The PDK used here is ASAP7 with modified .lib files: the timing, capacitance and power values were changed, while the .lef, .gds and wire RC files are unchanged. All results below are for the modified .lib, and differ from what the original PDK gives.

<file path="config.mk">
export PLATFORM = asap7
export DESIGN_NAME = uart_tx_fifo
export DESIGN_NICKNAME = d
export VERILOG_FILES = /design/src/rtl/uart_tx_fifo_pkg.sv /design/src/rtl/uart_tx_fifo_sync_fifo.sv /design/src/rtl/uart_tx_fifo.sv
export SDC_FILE = /design/constraint.sdc
export NUM_CORES = 1
export LEC_CHECK = 0
export ABC_AREA = 0
export BUFFER_PORTS_ARGS = -buffer_cell BUFx2_ASAP7_75t_R
export CORE_UTILIZATION = 41
export CORNER = WC
export DETAILED_ROUTE_END_ITERATION = 10
export PLACE_DENSITY = 0.67
export SYNTH_ARGS = -nofsm -noshare
export SYNTH_HDL_FRONTEND = slang
export SYNTH_SLANG_ARGS = --single-unit
export TNS_END_PERCENT = 10
export WC_NLDM_LIB_FILES = /design/modified/asap7sc7p5t_AO_RVT_SS_nldm_211120.lib /design/modified/asap7sc7p5t_INVBUF_RVT_SS_nldm_220122.lib /design/modified/asap7sc7p5t_OA_RVT_SS_nldm_211120.lib /design/modified/asap7sc7p5t_SIMPLE_RVT_SS_nldm_211120.lib /design/modified/asap7sc7p5t_SEQ_RVT_SS_nldm_220123.lib
</file>
<file path="constraint.sdc">
# times in ps, capacitances in fF
create_clock -name clk -period 430 [get_ports clk]
set_clock_uncertainty 5 [all_clocks]
set_input_delay 0 -clock clk [delete_from_list [all_inputs] [get_ports clk]]
set_output_delay 0 -clock clk [all_outputs]
set_load 0.5 [all_outputs]
</file>
<file path="src/rtl/uart_tx_fifo_pkg.sv">
// ---------------------------------------------------------------------------
// uart_tx_fifo_pkg
//   Shared definitions for the UART transmit FIFO slice: the default byte
//   width (must match the uart_tx din width), the default FIFO geometry and
//   the launcher state encoding used by uart_tx_fifo.
//   No ports (package).
// ---------------------------------------------------------------------------
package uart_tx_fifo_pkg;

    localparam int UART_DATA_W = 8;
    localparam int FIFO_DEPTH  = 16;
    localparam int FIFO_ADDR_W = 4;

    typedef enum logic [1:0] {
        S_IDLE      = 2'd0,
        S_WAIT_ACK  = 2'd1,
        S_WAIT_DONE = 2'd2
    } launch_state_t;

endpackage

</file>
<file path="src/rtl/uart_tx_fifo_sync_fifo.sv">
// ---------------------------------------------------------------------------
// uart_tx_fifo_sync_fifo
//   Generic synchronous circular FIFO: register-array storage, wrapping
//   read/write pointers, and a registered occupancy count with full/empty
//   flags. The head entry is presented combinationally on rd_data.
//   The caller must only push when not full and only pop when not empty.
// Ports
//   clk      in   system clock
//   rst_n    in   asynchronous, active-low reset
//   push     in   write wr_data at the tail this edge
//   pop      in   drop the head entry this edge
//   clear    in   synchronous clear of pointers and count (wins over push/pop)
//   wr_data  in   DATA_W byte to store
//   rd_data  out  DATA_W head entry (mem[rd_ptr])
//   full     out  count == DEPTH (registered)
//   empty    out  count == 0 (registered)
//   count    out  ADDR_W+1 entries stored (registered)
// ---------------------------------------------------------------------------
module uart_tx_fifo_sync_fifo
    import uart_tx_fifo_pkg::*;
#(
    parameter int DATA_W = UART_DATA_W,
    parameter int DEPTH  = FIFO_DEPTH,
    parameter int ADDR_W = FIFO_ADDR_W
) (
    input  logic              clk,
    input  logic              rst_n,
    input  logic              push,
    input  logic              pop,
    input  logic              clear,
    input  logic [DATA_W-1:0] wr_data,
    output logic [DATA_W-1:0] rd_data,
    output logic              full,
    output logic              empty,
    output logic [ADDR_W:0]   count
);

    localparam logic [ADDR_W-1:0] PTR_ONE  = ADDR_W'(1);
    localparam logic [ADDR_W:0]   CNT_ONE  = (ADDR_W + 1)'(1);
    localparam logic [ADDR_W:0]   CNT_FULL = (ADDR_W + 1)'(DEPTH);

    logic [DATA_W-1:0] mem [DEPTH];
    logic [ADDR_W-1:0] wr_ptr;
    logic [ADDR_W-1:0] rd_ptr;
    logic [ADDR_W:0]   count_next;

    assign rd_data = mem[rd_ptr];

    // Storage has no reset; only entries between the pointers are ever read.
    always_ff @(posedge clk) begin
        if (push && !clear) begin
            mem[wr_ptr] <= wr_data;
        end
    end

    // A simultaneous push and pop leaves the occupancy unchanged.
    always_comb begin
        count_next = count;
        if (push && !pop) begin
            count_next = count + CNT_ONE;
        end else if (!push && pop) begin
            count_next = count - CNT_ONE;
        end
    end

    // Pointers wrap naturally because DEPTH is a power of two. The flags are
    // derived from count_next so they line up with the registered count.
    always_ff @(posedge clk or negedge rst_n) begin
        if (!rst_n) begin
            wr_ptr <= '0;
            rd_ptr <= '0;
            count  <= '0;
            full   <= 1'b0;
            empty  <= 1'b1;
        end else if (clear) begin
            wr_ptr <= '0;
            rd_ptr <= '0;
            count  <= '0;
            full   <= 1'b0;
            empty  <= 1'b1;
        end else begin
            if (push) begin
                wr_ptr <= wr_ptr + PTR_ONE;
            end
            if (pop) begin
                rd_ptr <= rd_ptr + PTR_ONE;
            end
            count <= count_next;
            full  <= (count_next == CNT_FULL);
            empty <= (count_next == '0);
        end
    end

endmodule

</file>
<file path="src/rtl/uart_tx_fifo.sv">
// ---------------------------------------------------------------------------
// uart_tx_fifo
//   Transmit-side buffer and launcher for the uart_tx serialiser. Bytes from
//   the host are queued in a circular FIFO and handed to uart_tx one at a
//   time through its start/din/busy handshake, so producers can burst up to
//   DEPTH bytes without waiting on the baud rate.
// Ports
//   clk       in   system clock
//   rst_n     in   asynchronous, active-low reset
//   wr_en     in   push request
//   wr_data   in   DATA_W byte to push
//   flush     in   synchronous clear of FIFO contents
//   full      out  count == DEPTH
//   empty     out  count == 0
//   count     out  ADDR_W+1 entries stored
//   overflow  out  one-cycle pulse: push rejected because FIFO was full
//   tx_start  out  one-cycle launch pulse to uart_tx.start
//   tx_data   out  DATA_W byte to uart_tx.din, held until the next launch
//   tx_busy   in   uart_tx.busy
// ---------------------------------------------------------------------------
module uart_tx_fifo
    import uart_tx_fifo_pkg::*;
#(
    parameter int DATA_W = UART_DATA_W,
    parameter int DEPTH  = FIFO_DEPTH,
    parameter int ADDR_W = FIFO_ADDR_W
) (
    input  logic              clk,
    input  logic              rst_n,
    input  logic              wr_en,
    input  logic [DATA_W-1:0] wr_data,
    input  logic              flush,
    output logic              full,
    output logic              empty,
    output logic [ADDR_W:0]   count,
    output logic              overflow,
    output logic              tx_start,
    output logic [DATA_W-1:0] tx_data,
    input  logic              tx_busy
);

    launch_state_t     state;
    logic              push;
    logic              pop;
    logic [DATA_W-1:0] head_data;

    // Flush discards a concurrent write outright, so it neither stores nor
    // counts as an overflow. Rejection uses the registered full flag even if
    // a pop happens on the same edge.
    assign push = wr_en && !full && !flush;
    assign pop  = (state == S_IDLE) && !empty && !tx_busy && !flush;

    uart_tx_fifo_sync_fifo #(
        .DATA_W (DATA_W),
        .DEPTH  (DEPTH),
        .ADDR_W (ADDR_W)
    ) u_fifo (
        .clk     (clk),
        .rst_n   (rst_n),
        .push    (push),
        .pop     (pop),
        .clear   (flush),
        .wr_data (wr_data),
        .rd_data (head_data),
        .full    (full),
        .empty   (empty),
        .count   (count)
    );

    always_ff @(posedge clk or negedge rst_n) begin
        if (!rst_n) begin
            overflow <= 1'b0;
        end else begin
            overflow <= wr_en && full && !flush;
        end
    end

    // Launcher: pulse start for one cycle, wait for uart_tx to raise busy,
    // then wait for busy to fall before the next byte may go. Flush only
    // blocks a new launch; a frame already handed over runs to completion.
    always_ff @(posedge clk or negedge rst_n) begin
        if (!rst_n) begin
            state    <= S_IDLE;
            tx_start <= 1'b0;
            tx_data  <= '0;
        end else begin
            case (state)
                S_IDLE: begin
                    tx_start <= 1'b0;
                    if (pop) begin
                        tx_start <= 1'b1;
                        tx_data  <= head_data;
                        state    <= S_WAIT_ACK;
                    end
                end
                S_WAIT_ACK: begin
                    tx_start <= 1'b0;
                    if (tx_busy) begin
                        state <= S_WAIT_DONE;
                    end
                end
                S_WAIT_DONE: begin
                    tx_start <= 1'b0;
                    if (!tx_busy) begin
                        state <= S_IDLE;
                    end
                end
                default: begin
                    tx_start <= 1'b0;
                    state    <= S_IDLE;
                end
            endcase
        end
    end

endmodule

</file>
<file path="asap7_excerpts/config.mk">
# From asap7/config.mk (excerpt)
# The design's config.mk overrides what is set with ?=.
export DONT_USE_CELLS          = *x1p*_ASAP7* *xp*_ASAP7*
export DONT_USE_CELLS          += SDF* ICG*
export PLACE_DENSITY ?= 0.60
export MIN_ROUTING_LAYER       ?= M2
export MIN_CLK_ROUTING_LAYER   ?= M4
export MAX_ROUTING_LAYER       ?= M7
</file>
<file path="asap7_excerpts/tech.lef">
# From asap7/lef/asap7_tech_1x_201209.lef (excerpt)
LAYER M2
  TYPE ROUTING ;
  DIRECTION HORIZONTAL ;
  WIDTH 0.018 ;
  PITCH 0.045 0.036 ;
END M2
LAYER M3
  TYPE ROUTING ;
  DIRECTION VERTICAL ;
  PITCH 0.036 ;
  WIDTH 0.018 ;
END M3
LAYER M4
  TYPE ROUTING ;
  DIRECTION HORIZONTAL ;
  PITCH 0.048 ;
  WIDTH 0.024 ;
END M4
LAYER M5
  TYPE ROUTING ;
  DIRECTION VERTICAL ;
  PITCH 0.048 ;
  WIDTH 0.024 ;
END M5
LAYER M6
  TYPE ROUTING ;
  DIRECTION HORIZONTAL ;
  PITCH 0.064 ;
  WIDTH 0.032 ;
END M6
LAYER M7
  TYPE ROUTING ;
  DIRECTION VERTICAL ;
  PITCH 0.064 ;
  WIDTH 0.032 ;
  TYPE ROUTING ;
  DIRECTION VERTICAL ;
END M7
# From asap7/lef/asap7sc7p5t_28_R_1x_220121a.lef (excerpt)
SITE asap7sc7p5t
  CLASS CORE ;
  SIZE 0.054 BY 0.270 ;
END asap7sc7p5t
</file>
<file path="asap7_excerpts/setRC.tcl">
# From asap7/setRC.tcl (excerpt)
# kohm/um and fF/um, for estimates until the routed wires are extracted.
set_layer_rc -layer M2 -resistance 4.62311E-02 -capacitance 1.84542E-01
set_layer_rc -layer M3 -resistance 3.63251E-02 -capacitance 1.53955E-01
set_layer_rc -layer M4 -resistance 2.03083E-02 -capacitance 1.89434E-01
set_layer_rc -layer M5 -resistance 1.93005E-02 -capacitance 1.71593E-01
set_layer_rc -layer M6 -resistance 1.18619E-02 -capacitance 1.76146E-01
set_layer_rc -layer M7 -resistance 1.25311E-02 -capacitance 1.47030E-01
set_wire_rc -signal -resistance 3.23151E-02 -capacitance 1.73323E-01
set_wire_rc -clock -resistance 5.13971E-02 -capacitance 1.44549E-01
</file>
<file path="asap7_excerpts/modified/cells.lib">
/* Modified .lib (not the original ASAP7 values) */
/* An excerpt, not the whole library; the values are the modified ones that the flow read. Cells:
   for some kinds of gate, the type with the most total area after synthesis (run 1). It also covers
   part of the worst setup path after layout (run 1). Some of that path's arcs have their delay
   table, with only the index points near the path's slews and loads. Further tables are examples,
   with their first few index points only. Units and nominal conditions, the same in each file, are
   given once. Everything else is left out. */
/* /design/modified/asap7sc7p5t_AO_RVT_SS_nldm_211120.lib (modified) */
library (asap7sc7p5t_AO_RVT_SS_nldm_211120) {
  delay_model : table_lookup;
  capacitive_load_unit (1,ff);
  leakage_power_unit : "1pW";
  time_unit : "1ps";
  voltage_unit : "1V";
  nom_voltage : 0.63;
  lu_table_template (delay_template_7x7_x1) {
    variable_1 : input_net_transition;
    variable_2 : total_output_net_capacitance;
  }
  power_lut_template (power_template_7x7_x1) {
    variable_1 : input_transition_time;
    variable_2 : total_output_net_capacitance;
  }
  cell (AO21x1_ASAP7_75t_R) {
    area : 0.08748;
    leakage_power () {
      value : 2808.2;
    }
    pin (Y) {
      direction : output;
      function : "(A1 * A2) + (B)";
      timing () {
        related_pin : "A1";
        timing_sense : positive_unate;
        timing_type : combinational;
        cell_rise (delay_template_7x7_x1) {
          index_1 ("5, 10");
          index_2 ("0.72, 1.44");
          values ( \
            "14.2276, 17.2552", \
            "14.9557, 17.985" \
          );
        }
      }
      internal_power () {
        related_pin : "B";
        when : "(!A1 * !A2)";
        rise_power (power_template_7x7_x1) {
          index_1 ("5, 10");
          index_2 ("0.72, 1.44, 2.88");
          values ( \
            "0.118897, 0.122797, 0.125778", \
            "0.115453, 0.119504, 0.122767" \
          );
        }
      }
    }
    pin (A1) {
      direction : input;
      capacitance : 0.524796;
    }
    pin (A2) {
      direction : input;
      capacitance : 0.538817;
    }
    pin (B) {
      direction : input;
      capacitance : 0.539724;
    }
  }
}
/* /design/modified/asap7sc7p5t_INVBUF_RVT_SS_nldm_220122.lib (modified) */
library (asap7sc7p5t_INVBUF_RVT_SS_nldm_211120) {
  lu_table_template (delay_template_7x7_x1) {
    variable_1 : input_net_transition;
    variable_2 : total_output_net_capacitance;
  }
  cell (BUFx2_ASAP7_75t_R) {
    area : 0.0729;
    leakage_power () {
      value : 2923.15;
    }
    pin (Y) {
      direction : output;
      function : "A";
      timing () {
        related_pin : "A";
        timing_sense : positive_unate;
        timing_type : combinational;
        cell_rise (delay_template_7x7_x1) {
          index_1 ("10, 20");
          index_2 ("1.44, 2.88");
          values ( \
            "24.1999, 29.0956", \
            "27.5052, 32.3568" \
          );
        }
      }
    }
    pin (A) {
      direction : input;
      capacitance : 0.39507;
    }
  }
  cell (INVx1_ASAP7_75t_R) {
    area : 0.04374;
    leakage_power () {
      value : 1789.11;
    }
    pin (Y) {
      direction : output;
      function : "!A";
    }
    pin (A) {
      direction : input;
      capacitance : 0.682944;
    }
  }
  cell (INVx2_ASAP7_75t_R) {
    area : 0.05832;
    pin (Y) {
      direction : output;
      function : "!A";
      timing () {
        related_pin : "A";
        timing_sense : negative_unate;
        timing_type : combinational;
        cell_fall (delay_template_7x7_x1) {
          index_1 ("20, 40");
          index_2 ("1.44, 2.88, 5.76");
          values ( \
            "9.62844, 12.7649, 18.0965", \
            "12.9863, 17.3528, 23.9477" \
          );
        }
      }
    }
    pin (A) {
      direction : input;
      capacitance : 1.30904;
    }
  }
}
/* /design/modified/asap7sc7p5t_OA_RVT_SS_nldm_211120.lib (modified) */
library (asap7sc7p5t_OA_RVT_SS_nldm_211120) {
  lu_table_template (delay_template_7x7_x1) {
    variable_1 : input_net_transition;
    variable_2 : total_output_net_capacitance;
  }
  cell (OA21x2_ASAP7_75t_R) {
    area : 0.10206;
    leakage_power () {
      value : 4242.66;
    }
    pin (Y) {
      direction : output;
      function : "(A1 * B) + (A2 * B)";
      timing () {
        related_pin : "A1";
        timing_sense : positive_unate;
        timing_type : combinational;
        cell_rise (delay_template_7x7_x1) {
          index_1 ("5, 10, 20");
          index_2 ("1.44, 2.88, 5.76");
          values ( \
            "19.9302, 23.7597, 30.4436", \
            "20.9407, 24.7755, 31.4615", \
            "23.2193, 27.0357, 33.7269" \
          );
        }
      }
    }
    pin (A1) {
      direction : input;
      capacitance : 0.600216;
    }
    pin (A2) {
      direction : input;
      capacitance : 0.635221;
    }
    pin (B) {
      direction : input;
      capacitance : 0.621981;
    }
  }
}
/* /design/modified/asap7sc7p5t_SIMPLE_RVT_SS_nldm_211120.lib (modified) */
library (asap7sc7p5t_SIMPLE_RVT_SS_nldm_211120) {
  lu_table_template (delay_template_7x7_x1) {
    variable_1 : input_net_transition;
    variable_2 : total_output_net_capacitance;
  }
  power_lut_template (power_template_7x7_x1) {
    variable_1 : input_transition_time;
    variable_2 : total_output_net_capacitance;
  }
  cell (AND2x2_ASAP7_75t_R) {
    area : 0.08748;
    leakage_power () {
      value : 6165.6;
    }
    pin (Y) {
      direction : output;
      function : "(A * B)";
    }
    pin (A) {
      direction : input;
      capacitance : 0.434071;
    }
    pin (B) {
      direction : input;
      capacitance : 0.475676;
    }
  }
  cell (AND3x1_ASAP7_75t_R) {
    area : 0.08748;
    pin (Y) {
      direction : output;
      function : "(A * B * C)";
      timing () {
        related_pin : "B";
        timing_sense : positive_unate;
        timing_type : combinational;
        cell_fall (delay_template_7x7_x1) {
          index_1 ("40, 80");
          index_2 ("1.44, 2.88");
          values ( \
            "28.8973, 34.6308", \
            "35.5097, 41.4237" \
          );
        }
      }
    }
    pin (A) {
      direction : input;
      capacitance : 0.532208;
    }
    pin (B) {
      direction : input;
      capacitance : 0.495799;
    }
    pin (C) {
      direction : input;
      capacitance : 0.495033;
    }
  }
  cell (NAND2x1_ASAP7_75t_R) {
    area : 0.08748;
    leakage_power () {
      value : 2845.52;
    }
    pin (Y) {
      direction : output;
      function : "(!A) + (!B)";
      timing () {
        related_pin : "B";
        timing_sense : negative_unate;
        timing_type : combinational;
        cell_rise (delay_template_7x7_x1) {
          index_1 ("10, 20");
          index_2 ("0.72, 1.44");
          values ( \
            "7.67861, 10.4023", \
            "9.6514, 12.2758" \
          );
        }
      }
    }
    pin (A) {
      direction : input;
      capacitance : 0.961895;
    }
    pin (B) {
      direction : input;
      capacitance : 0.961422;
    }
  }
  cell (NOR2x1_ASAP7_75t_R) {
    area : 0.08748;
    leakage_power () {
      value : 2678.01;
    }
    pin (Y) {
      direction : output;
      function : "(!A * !B)";
      timing () {
        related_pin : "A";
        timing_sense : negative_unate;
        timing_type : combinational;
        cell_rise (delay_template_7x7_x1) {
          index_1 ("5, 10, 20");
          index_2 ("0.72, 1.44");
          values ( \
            "9.4824, 12.6445", \
            "10.5922, 13.7778", \
            "12.5135, 15.7228" \
          );
        }
      }
      internal_power () {
        related_pin : "B";
        rise_power (power_template_7x7_x1) {
          index_1 ("5, 10");
          index_2 ("0.72, 1.44");
          values ( \
            "0.214876, 0.218003", \
            "0.209114, 0.212866" \
          );
        }
      }
    }
    pin (A) {
      direction : input;
      capacitance : 1.09064;
    }
    pin (B) {
      direction : input;
      capacitance : 1.10856;
    }
  }
  cell (OR3x1_ASAP7_75t_R) {
    area : 0.08748;
    leakage_power () {
      value : 1622.35;
    }
    pin (Y) {
      direction : output;
      function : "(A) + (B) + (C)";
    }
    pin (A) {
      direction : input;
      capacitance : 0.653523;
    }
    pin (B) {
      direction : input;
      capacitance : 0.607975;
    }
    pin (C) {
      direction : input;
      capacitance : 0.608595;
    }
  }
  cell (OR5x1_ASAP7_75t_R) {
    area : 0.11664;
    pin (Y) {
      direction : output;
      function : "(A) + (B) + (C) + (D) + (E)";
      timing () {
        related_pin : "E";
        timing_sense : positive_unate;
        timing_type : combinational;
        cell_fall (delay_template_7x7_x1) {
          index_1 ("10, 20, 40");
          index_2 ("1.44, 2.88, 5.76");
          values ( \
            "73.3732, 83.7883, 100.571", \
            "75.1391, 85.5329, 102.339", \
            "78.0031, 88.4245, 105.21" \
          );
        }
      }
    }
    pin (A) {
      direction : input;
      capacitance : 0.574839;
    }
    pin (B) {
      direction : input;
      capacitance : 0.517339;
    }
    pin (C) {
      direction : input;
      capacitance : 0.515501;
    }
    pin (D) {
      direction : input;
      capacitance : 0.517024;
    }
    pin (E) {
      direction : input;
      capacitance : 0.561287;
    }
  }
  cell (TIEHIx1_ASAP7_75t_R) {
    area : 0.04374;
    leakage_power () {
      value : 3.06957;
    }
    pin (H) {
      direction : output;
      function : "1";
    }
  }
  cell (XNOR2x2_ASAP7_75t_R) {
    area : 0.16038;
    leakage_power () {
      value : 4919.94;
    }
    pin (Y) {
      direction : output;
      function : "(A * B) + (!A * !B)";
      timing () {
        related_pin : "A";
        timing_sense : positive_unate;
        timing_type : combinational;
        when : "B";
        cell_rise (delay_template_7x7_x1) {
          index_1 ("5, 10");
          index_2 ("1.44, 2.88, 5.76");
          values ( \
            "19.3355, 22.9039, 29.0695", \
            "20.138, 23.7076, 29.8738" \
          );
        }
      }
    }
    pin (A) {
      direction : input;
      capacitance : 0.866103;
    }
    pin (B) {
      direction : input;
      capacitance : 0.824439;
    }
  }
}
/* /design/modified/asap7sc7p5t_SEQ_RVT_SS_nldm_220123.lib (modified) */
library (asap7sc7p5t_SEQ_RVT_SS_nldm_220123) {
  lu_table_template (delay_template_7x7) {
    variable_1 : input_net_transition;
    variable_2 : total_output_net_capacitance;
  }
  power_lut_template (passive_power_template_7x1) {
    variable_1 : input_transition_time;
  }
  cell (DFFASRHQNx1_ASAP7_75t_R) {
    area : 0.37908;
    pin (QN) {
      direction : output;
      function : "IQN";
      timing () {
        related_pin : "CLK";
        timing_sense : non_unate;
        timing_type : rising_edge;
        cell_rise (delay_template_7x7) {
          index_1 ("20, 40");
          index_2 ("1.44, 2.88");
          values ( \
            "69.5173, 80.0319", \
            "74.9163, 85.4287" \
          );
        }
      }
    }
    pin (CLK) {
      direction : input;
      capacitance : 0.494739;
    }
    pin (D) {
      direction : input;
      capacitance : 0.601705;
    }
    pin (RESETN) {
      direction : input;
      capacitance : 0.802588;
    }
    pin (SETN) {
      direction : input;
      capacitance : 1.17011;
    }
    ff (IQN,IQNN) {
      clear : "!SETN";
      clocked_on : "CLK";
      next_state : "!D";
      preset : "!RESETN";
    }
  }
  cell (DFFHQNx1_ASAP7_75t_R) {
    area : 0.2916;
    leakage_power () {
      value : 6390.93;
    }
    pin (QN) {
      direction : output;
      function : "IQN";
    }
    pin (CLK) {
      direction : input;
      capacitance : 0.509167;
      internal_power () {
        when : "(!D * !QN)";
        fall_power (passive_power_template_7x1) {
          index_1 ("5, 10");
          values ( \
            "0.469354, 0.467167" \
          );
        }
      }
    }
    pin (D) {
      direction : input;
      capacitance : 0.598188;
    }
    ff (IQN,IQNN) {
      clocked_on : "CLK";
      next_state : "!D";
    }
  }
}
</file>
(results with the modified .lib)
Yosys cells after proc, flatten, opt, wreduce, memory -nomap -nowiden

Memory sizes are Yosys's and may differ from the RTL's. A register that Yosys moved wholly into a read port is not among the register bits.
Index checks and enable logic that the tools add are counted.

Add/sub/neg operators: 4
Equality and inequality tests: 6
Reduce and logical (&&, ||, !) cells: 23
Muxes and demuxes: 17

Operator list:

| operator              | count |
|---|---|
| $mux W4               | 4 |
| $mux W5               | 3 |
| $logic_and A1 B1 Y1   | 10 |
| $add A4 B1 Y4 const B | 2 |
| $logic_not A1 Y1      | 7 |
| $mux W1               | 6 |
| $mux W2               | 3 |
| $pmux W2 S3           | 1 |
| $add A5 B1 Y5 const B | 1 |
| $eq A5 B5 Y1 const B  | 1 |
| $logic_not A5 Y1      | 1 |
| $sub A5 B1 Y5 const B | 1 |
| $ne A2 B2 Y1 const B  | 2 |
| $reduce_bool A2 Y1    | 2 |
| $reduce_and A3 Y1     | 1 |
| $eq A2 B1 Y1 const B  | 1 |
| $eq A2 B2 Y1 const B  | 1 |
| $logic_not A2 Y1      | 1 |
| $ne A2 B1 Y1 const B  | 1 |
| $reduce_and A2 Y1     | 1 |

Flip-flop bits (word level): 19
Bits in writable memories: 128
Memories: 1
Logic and storage cells: 59
Input bits: 13

Memory list:

| name       | depth | width | read ports | clocked after memory_dff | wr ports | RTL line                     | text |
|---|---|---|---|---|---|---|---|
| u_fifo.mem | 16    | 8     | 1          | 1                        | 1        | uart_tx_fifo_sync_fifo.sv:42 | `logic [DATA_W-1:0] mem [DEPTH];` |

Logic depth before layout (Yosys ltp)

Gate-level depths: netlist (run 1).

Word-level depth: 9
Mapped depth: 8

Hierarchy

A second synthesis (run 1) with hierarchy kept.

Cells, all modules: 872
Area total of the unflattened synthesis: 112.295 µm²

By module, submodules not included:

| module                 | instances | area each (µm²) | cells an instance |
|---|---|---|---|
| uart_tx_fifo_sync_fifo | 1         | 104.101         | 818 |
| uart_tx_fifo           | 1         | 8.194           | 54 |

Worst setup path after synthesis (run 1)

OpenSTA, ideal clock, no wires.

Kind: register to register
From: reg u_fifo.wr_ptr[0]
To: mem u_fifo.mem[15][5] (netlist bit)
Stages on the path, launching flop included: 9
Setup time: 21.2 ps
Data arrival time: 325.6 ps
Path slack: 78.3 ps
Path through: DFFASRHQNx1 BUFx6f OR5x1 BUFx6f OR3x1 BUFx6f BUFx12f NAND2x1 OA21x2

RTL lines:

| what                     | RTL line                     | text |
|---|---|---|
| start: declaration       | uart_tx_fifo_sync_fifo.sv:43 | `logic [ADDR_W-1:0] wr_ptr;` |
| start signal: assignment | uart_tx_fifo_sync_fifo.sv:83 | `wr_ptr <= wr_ptr + PTR_ONE;` |
| end: declaration         | uart_tx_fifo_sync_fifo.sv:42 |  |

Straight into the memory's write port.

Worst setup path after layout (run 1)

From: reg u_fifo.empty
To: reg u_fifo.count[1]

Longest elaborated chain between the ends: 8
Elaborated cells between the ends (all ways): 10
Classes of those cells: 3 x mux; 7 x reduce/logical

RTL lines:

| what                                                    | RTL line                                                   | text |
|---|---|---|
| start: declaration                                      | uart_tx_fifo_sync_fifo.sv:34                               | `output logic empty,` |
| start signal: assignment                                | uart_tx_fifo_sync_fifo.sv:90                               | `empty <= (count_next == '0);` |
| $logic_not A1 Y1 *                                      | uart_tx_fifo.sv:51                                         | `assign pop = (state == S_IDLE) && !empty && !tx_busy && !flush;` |
| $logic_and A1 B1 Y1 * (3 in series)                     | uart_tx_fifo.sv:51                                         |  |
| $logic_and A1 B1 Y1 or $logic_not A1 Y1 (tied branches) | uart_tx_fifo_sync_fifo.sv:61, uart_tx_fifo_sync_fifo.sv:59 |  |
| $mux W5 or $logic_and A1 B1 Y1 (tied branches)          | uart_tx_fifo_sync_fifo.sv:61, uart_tx_fifo_sync_fifo.sv:59 |  |
| $mux W5 *                                               | uart_tx_fifo_sync_fifo.sv:59                               | `if (push && !pop) begin` |
| $mux W5 *                                               | uart_tx_fifo_sync_fifo.sv:75                               | `end else if (clear) begin` |
| end signal: assignment                                  | uart_tx_fifo_sync_fifo.sv:88                               | `count <= count_next;` |
| end: declaration                                        | uart_tx_fifo_sync_fifo.sv:35                               | `output logic [ADDR_W:0] count` |

Mark *: on every way between the ends. The rest lies on a longest branch, timed or not.
A chain may end at the register's enable or synchronous reset.

Cells and area after synthesis (run 1), for the excerpt's cell types

Cells by type:

| cell type                     | count | area of all instances (µm²) |
|---|---|---|
| DFFHQNx1                      | 128   | 37.325 |
| AO21x1                        | 182   | 15.921 |
| DFFASRHQNx1                   | 27    | 10.235 |
| NOR2x1                        | 113   | 9.885 |
| AND2x2                        | 79    | 6.911 |
| BUFx2                         | 54    | 3.937 |
| OA21x2                        | 28    | 2.858 |
| NAND2x1                       | 29    | 2.537 |
| AND3x1                        | 20    | 1.750 |
| INVx1                         | 37    | 1.618 |
| OR3x1                         | 13    | 1.137 |
| XNOR2x2                       | 5     | 0.802 |
| OR5x1                         | 4     | 0.467 |
| INVx2                         | 3     | 0.175 |
| TIEHIx1                       | 1     | 0.044 |
| types not in the excerpt (23) | 88    | 11.635 |
| all cells                     | 811   | 107.236 |

Slew, load and delay along the final worst setup path (run 1)

With extracted wires. A load is pins plus wire; the timer also models wire resistance, so a delay can differ from the table's value at that load.

Kind: register to register
Clock arrival at the launching flip-flop: 103.5 ps

Arc by arc:

| cell type   | timing arc | edges      | input wire delay (ps) | input transition (ps) | output load (fF) | cell delay (ps) | output arrival (ps) |
|---|---|---|---|---|---|---|---|
| DFFASRHQNx1 | CLK->QN    | rise->rise | 0.0                   | 21.4                  | 1.91             | 73.3            | 176.8 |
| INVx2       | A->Y       | rise->fall | 0.1                   | 38.1                  | 1.16             | 11.8            | 188.7 |
| OR5x1       | E->Y       | fall->fall | 0.1                   | 11.5                  | 2.24             | 79.3            | 268.1 |
| BUFx6f      | A->Y       | fall->fall | 0.1                   | 40.2                  | 19.26            | 44.7            | 312.9 |
| AND3x1      | B->Y       | fall->fall | 2.3                   | 41.4                  | 2.10             | 31.7            | 346.9 |
| OR4x1       | C->Y       | fall->fall | 0.1                   | 22.1                  | 0.79             | 55.5            | 402.5 |
| BUFx2       | A->Y       | fall->fall | 0.1                   | 22.4                  | 1.13             | 30.1            | 432.7 |
| NAND2x1     | B->Y       | fall->rise | 0.1                   | 12.3                  | 0.50             | 7.3             | 440.2 |
| BUFx2       | A->Y       | rise->rise | 0.0                   | 11.0                  | 0.63             | 21.8            | 462.0 |

Data arrival time: 462.0 ps
Required time: 503.1 ps
Path slack: 41.0 ps

(results with the modified .lib)
==> qor.yml, run 1 <==
dieWidth_um: 18.17
ir_worst_vdd_mv: 3.939
hold_viol_final: 0
multiInputGateArea_sq_um: 51.38
drive_gt1_share_pct: 29.79
power_density_nw_per_um2: 8662
syn_to_final_growth_pct: 11.19
num_rows: 59
nFillCells: 1284
drv_slew: 0
cp.arrival_ps: 462
numClockSinks: 155
synth_adder_area_share_pct: 0
root_buffer: "BUFx4"
end_kind: "flop"
htreeDepth: 4
worstMarginPinSlew_ps: 211.0
r2r_end: "u_fifo.count[1]"
cts_buffer_depth: 2
stdcell_area_sq_um: 119.2
min_from: "flush"
min_period_ps: 389.0
final_common_cell: "AO21x1"
globalRouteTotalUtil_pct: 7.718
first_global_vias: 6200
numCtsBuffers: 17
synth-compound-area-share_pct: 23.56
worstHoldPathCells: 6
synthArstFlopShare_pct: 17.42
die_h_um: 18.17
seq_area_sq_um: 47.56
fin_nets: 893
dp_slack_ps: 65.46
drv_cap: 0
portBuffers: 29
grt_overflow: 0
rsz0062_at_grt: "false"
grt_first_pass_wirelength_um: 3206
yosysSeqAreaShare_pct: 44.35
synth-main-ff-cell: "DFFHQNx1"
ys_warn_count: 1
relSlewSlack_pct: 34.07
pin_count: 30
worstPathRequired_ps: 503
dieArea_sq_um: 330.2
wire_per_inst_um: 2.049
cp_max_fo: 21
syn_avg_cell_area_sq_um: 0.1322
first_pass_iters: 4
antenna_cells: 0
worstRegToRegCells: 8
min_path_type: "primary input to flop"
num_vias: 7090
grt_max_degree: 65
setup_viol: 0
place.detailed.hpwl_um: 1299
status: "finished, final reports clean"
synth_comb_area_leader: "compound AO/OA/AOI/OAI gates"
leakage_nw: 2980
rrSetupSlack_ps: 41
finalSetupTns_ps: 0
cp-start-kind: "flop"
crit_type: "flop to flop"
core_area_sq_um: 257.2
fin_crit_sh_pct: 90.46
ys_types: 38
hold_slack_ps: 10.42
cts_tree: "built"
yosys.area_share.simple_pct: 23.45
syn_area_sq_um: 107.2
synth_cells: 811
synth-xor-area-share_pct: 0.8973
ant_nets: 0
mostFrequentLayoutCells: "AO21x1, DFFHQNx1, NOR2x1"
place.gp.congestion: 0.5579
drc: 0
routed_wl_um: 2072
dpl_cell_area_sq_um: 109.9
clk_pin_slew_ps: 21
viasPerCell: 7.013
initial_core_util_pct: 41.69
hold_end: "u_fifo.count[4]"
postCtsSetupBuffers: 0
clk_latency_ps: 105
synth_seq_cells: 155
rr_startpoint: "u_fifo.empty"
drtIter0Drc: 122
setup_slack_ps: 41.04
max_freq_mhz: 2571
power.total_w: 0.001033
power by group:
group          internal [W]  switching [W]  leakage, nW  total [W]
clock              0.000198       0.000140          183   0.000338
combinational      0.000160      0.0000861         1830   0.000248
sequential         0.000410      0.0000362          966   0.000447
worst max path at each step:
stage / slack [ps] / startpoint / cells past startpoint / endpoint
after floorplan: 78 / u_fifo.wr_ptr[0] / 8 / u_fifo.mem[15][5]
after global placement: 65 / u_fifo.wr_ptr[1] / 5 / u_fifo.mem[15][7]
after detailed placement: 65 / u_fifo.wr_ptr[1] / 5 / u_fifo.mem[3][6]
after CTS: 45 / u_fifo.empty / 8 / u_fifo.count[1]
after global routing: 37 / u_fifo.empty / 8 / u_fifo.count[1]
final: 41 / u_fifo.empty / 8 / u_fifo.count[1]
layout make-up:
class,count,share of cell area [%]
Multi-Input combinational cell,541,43.09
Sequential cell,155,39.89
Timing Repair Buffer,97,6.909
Clock buffer,24,4.109
Tap cell,118,2.886
Inverter,41,1.577
Tie cell,27,0.9905
Clock inverter,8,0.5503
worst max-delay path, stage by stage (launching register included):
cell         delay [ps]
DFFASRHQNx1          73
INVx2                12
OR5x1                79
BUFx6f               45
AND3x1               32
OR4x1                55
BUFx2                30
NAND2x1               7
BUFx2                22
logic make-up after synthesis:
logic type	Yosys count
xor gates and xnor gates	6
buffers and inverters	114
AOI/OAI and AO/OA	256
and+or+nand+nor	279
other	1
DFF	155
routing by layer:
metal | wire length (um) | vias to the layer above | track usage (%)
M4 | 145 | 43 | 1.758
M2 | 910 | 3902 | 19.62
M1 | - | 2836 | -
M5 | 37 | 0 | 1.520
M7 | 0 | - | 0
M6 | 0 | 0 | 0
M3 | 979 | 309 | 14.88
stage by stage:
| stage | cells | util, % |
|---|---|---|
| 5_1_grt | 1011 | 46.36 |
| 3_3_place_gp | 927 | 42.72 |
| 4_1_cts | 1011 | 46.36 |
| 6_report | 1011 | 46.36 |
| 3_5_place_dp | 927 | 42.72 |
| 2_1_floorplan | 837 | - |
synth_stat cells, types with 13 or more instances:
cell,n,area (sq um)
AND2x2,79,6.911
AND3x1,20,1.750
AO21x1,182,15.92
AO221x1,19,2.770
BUFx2,54,3.937
DFFASRHQNx1,27,10.24
DFFHQNx1,128,37.32
INVx1,37,1.618
NAND2x1,29,2.537
NOR2x1,113,9.885
OA21x2,28,2.858
OR3x1,13,1.137
sequential cells by signal (all words and copies together) (netlist names):
signal	flops
u_fifo.mem	128
tx_start	1
overflow	1
u_fifo.wr_ptr	4
u_fifo.count	5
u_fifo.full	1
u_fifo.empty	1
state	2
u_fifo.rd_ptr	4
tx_data	8
timing repair:
action / 4_1_cts / 5_1_grt
hold buffers: 52 / 0
endpoints found under the hold margin: 179 / 0
resized for setup: 0 / 0
Note: power is estimated with default switching activity, not from simulation.
==> inputs of run 2 (changes only) <==
CORE_UTILIZATION = 30   (was 41)
PLACE_DENSITY = 0.58   (was 0.67)
(results with the modified .lib)
==> qor.yml, run 2 (synthesized netlist as in run 1, its figures left out) <==
largest_reg_flops: 128  # unchanged
dieWidth_um: 20.91  # +15%
portBuffers: 29  # unchanged
fin_nets: 896  # +0.34%
max_freq_mhz: 2545  # -1.0%
worstPathRequired_ps: 523  # +20 ps
pin_count: 30  # unchanged
clk_latency_ps: 106  # about the same
globalRouteTotalUtil_pct: 6.528  # -1.2 points
setup_viol: 0  # unchanged
reg_top3: "u_fifo.mem: 128 flops, tx_data: 8 flops, u_fifo.count: 5 flops"
clk_pin_slew_ps: 25  # +3 ps
antenna_cells: 0  # unchanged
syn_to_final_growth_pct: 11.84
min_period_ps: 393.0  # +3.999 ps
wl_m3_um: 1077  # +10%
leakage_nw: 2993  # +0.46%
crit_slowest_cell: "DFFASRHQNx1"
nFillCells: 1626  # +27%
root_buffer: "BUFx4"
initial_core_util_pct: 30.54  # -11 points
viasPerCell: 6.923  # -1.3%
power.total_w: 0.001022  # -1.0%
routed_wl_um: 2309  # +11%
core_area_sq_um: 351.1  # +37%
cts_tree: "built"
grt_max_degree: 65  # unchanged
ir_worst_vdd_mv: 2.711  # -31%
num_vias: 7151  # +0.86%
fin_crit_sh_pct: 91.39  # +0.93 points
top_register: "u_fifo.mem"
first_pass_iters: 4  # unchanged
ctsResizeCount: 0  # unchanged
cp_common_cell: "NOR2x1"
crit_type: "flop to flop"
cp_num_buf_inv: 2  # -2
grt_first_pass_wirelength_um: 3516  # +9.7%
cp_max_fo: 15  # -29%
drc: 0  # unchanged
die_h_um: 20.91  # +15%
drive_gt1_share_pct: 29.94  # +0.16 points
wl_m2_um: 1060  # +16%
mostFrequentLayoutCells: "AO21x1, DFFHQNx1, NOR2x1"
first_global_vias: 6403  # +3.3%
rsz0062_at_grt: "false"
drtIter0Drc: 216  # +77%
cts_buffer_depth: 2  # unchanged
worstMarginPinSlew_ps: 213.1  # +2.115 ps
worstPathCellList: "OR5x1 -> BUFx6f -> NOR2x1 -> NOR2x1 -> AO21x1 -> BUFx2"
ant_nets: 0  # unchanged
drv_cap: 0  # unchanged
cp.arrival_ps: 486  # +24 ps
hold_viol_final: 0  # unchanged
grt_overflow: 0  # unchanged
critical_path.top_delay_family: "simple AND/OR/NAND/NOR gates"
htreeDepth: 4  # unchanged
numClockSinks: 155  # unchanged
utilization_pct: 34.16  # -12 points
cpPeakStageDelay_ps: 100  # +21 ps
dieArea_sq_um: 437.1  # +32%
min_path_type: "primary input to flop"
place.gp.congestion: 0.5490  # -1.6%
power_density_nw_per_um2: 8522  # -1.6%
wire_per_inst_um: 2.235  # +9.1%
wl_m4_um: 137  # -5.5%
relSlewSlack_pct: 33.41  # -0.66 points
numCtsBuffers: 17  # unchanged
cp-start-kind: "flop"
end_kind: "flop"
finalSetupTns_ps: 0  # unchanged
place.detailed.hpwl_um: 1450  # +12%
drv_slew: 0  # unchanged
num_rows: 69  # +17%
status: "finished, final reports clean"
final_common_cell: "AO21x1"
run 2: cell types whose count changed in the layout (fill, tap and decap cells not counted):
cell | before | now
INVx6 | 0 | 1
INVx2 | 4 | 5
INVx4 | 3 | 4
BUFx6f | 16 | 19
INVx3 | 5 | 4
BUFx10 | 18 | 16
INVx5 | 1 | 0
run 2: worst reg2reg max path: stages, from the launching register on:
cell and delay (ps):
DFFASRHQNx1 100, OR5x1 93, BUFx6f 39, NOR2x1 74, NOR2x1 28, AO21x1 20
BUFx2 25
run 2: what timing repair did:
item                                   4_1_cts  5_1_grt
endpoints found under the hold margin      178        0
setup buffers                                0        0
hold buffers                                52        0
run 2: where the power goes:
part	total (W)	internal, W	switching, W
clock	0.000324	0.000184	0.000140
combinational	0.000250	0.000160	0.0000874
sequential	0.000448	0.000410	0.0000374
total	0.00102	0.000754	0.000265
run 2: routing by layer:
metal,GRT usage [%],vias up,share of wire [%]
M3,12.54,288,47
M2,16.41,3993,46
M7,0,-,0
M5,1.220,0,1.4
M4,1.653,29,5.9
M1,-,2841,-
M6,0,0,0
run 2: metrics by stage:
| stage | hold WS [ps] | area [sq um] | setup WS (ps) | instances |
|---|---|---|---|---|
| 2_1_floorplan | -38.42 | 108.4 | 78.26 | 837 |
| 3_3_place_gp | 28.19 | 110.9 | 78.52 | 950 |
| 3_5_place_dp | 28.08 | 110.9 | 75.05 | 950 |
| 4_1_cts | 8.019 | 119.9 | 41.10 | 1033 |
| 5_1_grt | 6.553 | 119.9 | 27.72 | 1033 |
| 6_report | 13.17 | 119.9 | 37.04 | 1033 |
run 2: final cells by class:
type                            instances  area, sq um  share of cell area [%]
Tap cell                              138        4.024                   3.355
Sequential cell                       155        47.56                   39.65
Clock inverter                          9       0.7436                  0.6200
Multi-Input combinational cell        541        51.38                   42.84
Clock buffer                           22        4.491                   3.744
Timing Repair Buffer                  100        8.675                   7.233
Inverter                               41        1.881                   1.568
Tie cell                               27        1.181                  0.9847
run 2: final timing paths:
path                                   startpoint  depth (start not counted)                 to  slack (ps)
worst max-delay path             u_fifo.wr_ptr[0]                          6  u_fifo.mem[11][2]          37
worst min-delay path                        wr_en                          6           overflow          13
worst max register to register   u_fifo.wr_ptr[0]                          6  u_fifo.mem[11][2]          37
worst min register to register  u_fifo.mem[15][1]                          2  u_fifo.mem[15][1]          62
max in group asynchronous                   rst_n                          5       u_fifo.empty         322
min in group asynchronous                   rst_n                          5           state[1]          16
==> inputs of run 3 (changes only) <==
RECOVER_POWER = 100   (was unset)
SLEW_MARGIN = 25   (was unset)
clock period = 460 ps   (was 430 ps; I/O delays follow)
(results with the modified .lib)
==> qor.yml, run 3 (synthesized netlist as in run 1, its figures left out) <==
status: "finished, final reports clean"
worstPathRequired_ps: 541  # +19 ps
antenna_cells: 0  # unchanged
grt_max_degree: 65  # unchanged
pin_count: 30  # unchanged
cp-start-kind: "flop"
ant_nets: 0  # unchanged
drv_slew: 0  # unchanged
syn_to_final_growth_pct: 9.925
num_rows: 69  # unchanged
routed_wl_um: 2276  # -1.4%
pwr-share-clk_pct: 31.0  # -0.7 points
intPower_w: 0.0006836  # -9.3%
stdcell_area_sq_um: 117.9  # -1.7%
wire_per_inst_um: 2.218  # -0.76%
crit_type: "flop to flop"
drtIter0Drc: 168  # -22%
postCtsSetupBuffers: 0  # unchanged
viasPerCell: 6.889  # -0.49%
sw_frac_of_total_pct: 26.94  # +1.0 points
setup_viol: 0  # unchanged
p_seq_share_pct: 44.5  # +0.7 points
min_path_type: "primary input to flop"
top_register: "u_fifo.mem"
wl_m4_um: 149  # +8.8%
power.net_switching_w: 0.0002531  # -4.5%
dpl_cell_area_sq_um: 110.0  # -0.79%
mostFrequentLayoutCells: "AO21x1, DFFHQNx1, NOR2x1"
fin_nets: 888  # -0.89%
dieArea_sq_um: 437.1  # unchanged
rsz0062_at_grt: "false"
cp.arrival_ps: 480  # -6 ps
comb_power_share_pct: 24.4  # about the same
portBuffers: 29  # unchanged
place.detailed.hpwl_um: 1424  # -1.8%
largest_reg_flops: 128  # unchanged
numCtsBuffers: 17  # unchanged
clk_latency_ps: 106  # about the same
first_global_vias: 6393  # -0.16%
die_h_um: 20.91  # unchanged
dieWidth_um: 20.91  # unchanged
initial_core_util_pct: 30.54  # unchanged
clk_pin_slew_ps: 23  # about the same
fin_crit_sh_pct: 86.58  # -4.8 points
ctsResizeCount: 0  # unchanged
drv_cap: 0  # unchanged
place.gp.congestion: 0.5460  # -0.55%
num_vias: 7068  # -1.2%
wl_m2_um: 996  # -6.0%
wl_m3_um: 1099  # +2.0%
min_period_ps: 398.3  # +5.330 ps
reg_top3: "u_fifo.mem: 128 flops, tx_data: 8 flops, u_fifo.count: 5 flops"
max_freq_mhz: 2511  # -1.3%
drc: 0  # unchanged
leakage_nw: 2877  # -3.9%
drive_gt1_share_pct: 29.05  # -0.89 points
ir_worst_vdd_mv: 2.395  # -12%
ctsHoldBuffers: 50  # -3.8%
cp_max_fo: 16  # +1
end_kind: "flop"
root_buffer: "BUFx4"
final_common_cell: "AO21x1"
power_density_nw_per_um2: 7971  # -6.5%
core_area_sq_um: 351.1  # unchanged
htreeDepth: 4  # unchanged
grt_overflow: 0  # unchanged
hold_viol_final: 0  # unchanged
globalRouteTotalUtil_pct: 6.365  # -0.16 points
cts_tree: "built"
cts_buffer_depth: 2  # unchanged
worstMarginPinSlew_ps: 214.0  # +0.9181 ps
relSlewSlack_pct: 33.12  # -0.29 points
grt_first_pass_wirelength_um: 3470  # -1.3%
numClockSinks: 155  # unchanged
finalSetupTns_ps: 0  # unchanged
first_pass_iters: 4  # unchanged
[run 3: cell count changes in the layout (fill, tap and decap cells not counted), moves of 2 or more]
cell / change
BUFx6f: -15
BUFx2: +6
INVx5: +4
BUFx12f: -3
BUFx3: +2
INVx2: -2
[run 3: layer usage]
layer / track usage (%) / vias up / share of wire [%]
M3: 12.83 / 305 / 48
M6: 0 / 0 / 0
M1: - / 2826 / -
M4: 1.385 / 36 / 6.5
M7: 0 / - / 0
M2: 15.53 / 3901 / 44
M5: 1.164 / 0 / 1.3
[run 3: critical path, cell delays in order, from the launching register on]
cell and delay [ps]:
DFFASRHQNx1 98, OR5x1 121, OR3x1 53, BUFx2 59, NAND2x1 17, OA21x2 21
[run 3: cell type report]
| type | count | area [sq um] |
|---|---|---|
| Multi-Input combinational cell | 541 | 51.15 |
| Tie cell | 27 | 1.181 |
| Clock inverter | 12 | 1.298 |
| Tap cell | 138 | 4.024 |
| Fill cell | 1639 | 233.2 |
| Inverter | 41 | 1.866 |
| Timing Repair Buffer | 92 | 6.998 |
| Clock buffer | 20 | 3.805 |
| Sequential cell | 155 | 47.56 |
[run 3: per-stage QoR]
stage                     total power, W  setup slack (ps)  std cells  hold slack (ps)  util, %
after floorplan                0.0006235             108.3        837           -38.42        -
after detailed placement       0.0006536             85.90        944            27.70    31.34
after global routing           0.0009668             54.96       1026            8.215    33.57
after CTS                      0.0009469             65.39       1026            8.608    33.83
after global placement         0.0006531             89.08        944            27.35    31.34
final                          0.0009396             61.71       1026            11.22    33.57
[run 3: worst paths after layout]
check	from	to	slack, ps	cells past startpoint
max	u_fifo.wr_ptr[0]	u_fifo.mem[3][6]	62	5
min	flush	u_fifo.count[4]	11	6
max reg2reg	u_fifo.wr_ptr[0]	u_fifo.mem[3][6]	62	5
min reg2reg	u_fifo.mem[15][0]	u_fifo.mem[15][0]	63	2
max in group asynchronous	rst_n	u_fifo.empty	348	5
min in group asynchronous	rst_n	state[0]	20	5
[run 3: power groups by stage]
stage	Sequential (W)	Clock [W]	Combinational, W
2_1_floorplan	0.000419	0	0.000204
3_3_place_gp	0.000429	0	0.000224
3_5_place_dp	0.000428	0	0.000225
4_1_cts	0.000419	0.000296	0.000232
5_1_grt	0.000421	0.000305	0.000240
6_report	0.000418	0.000292	0.000230
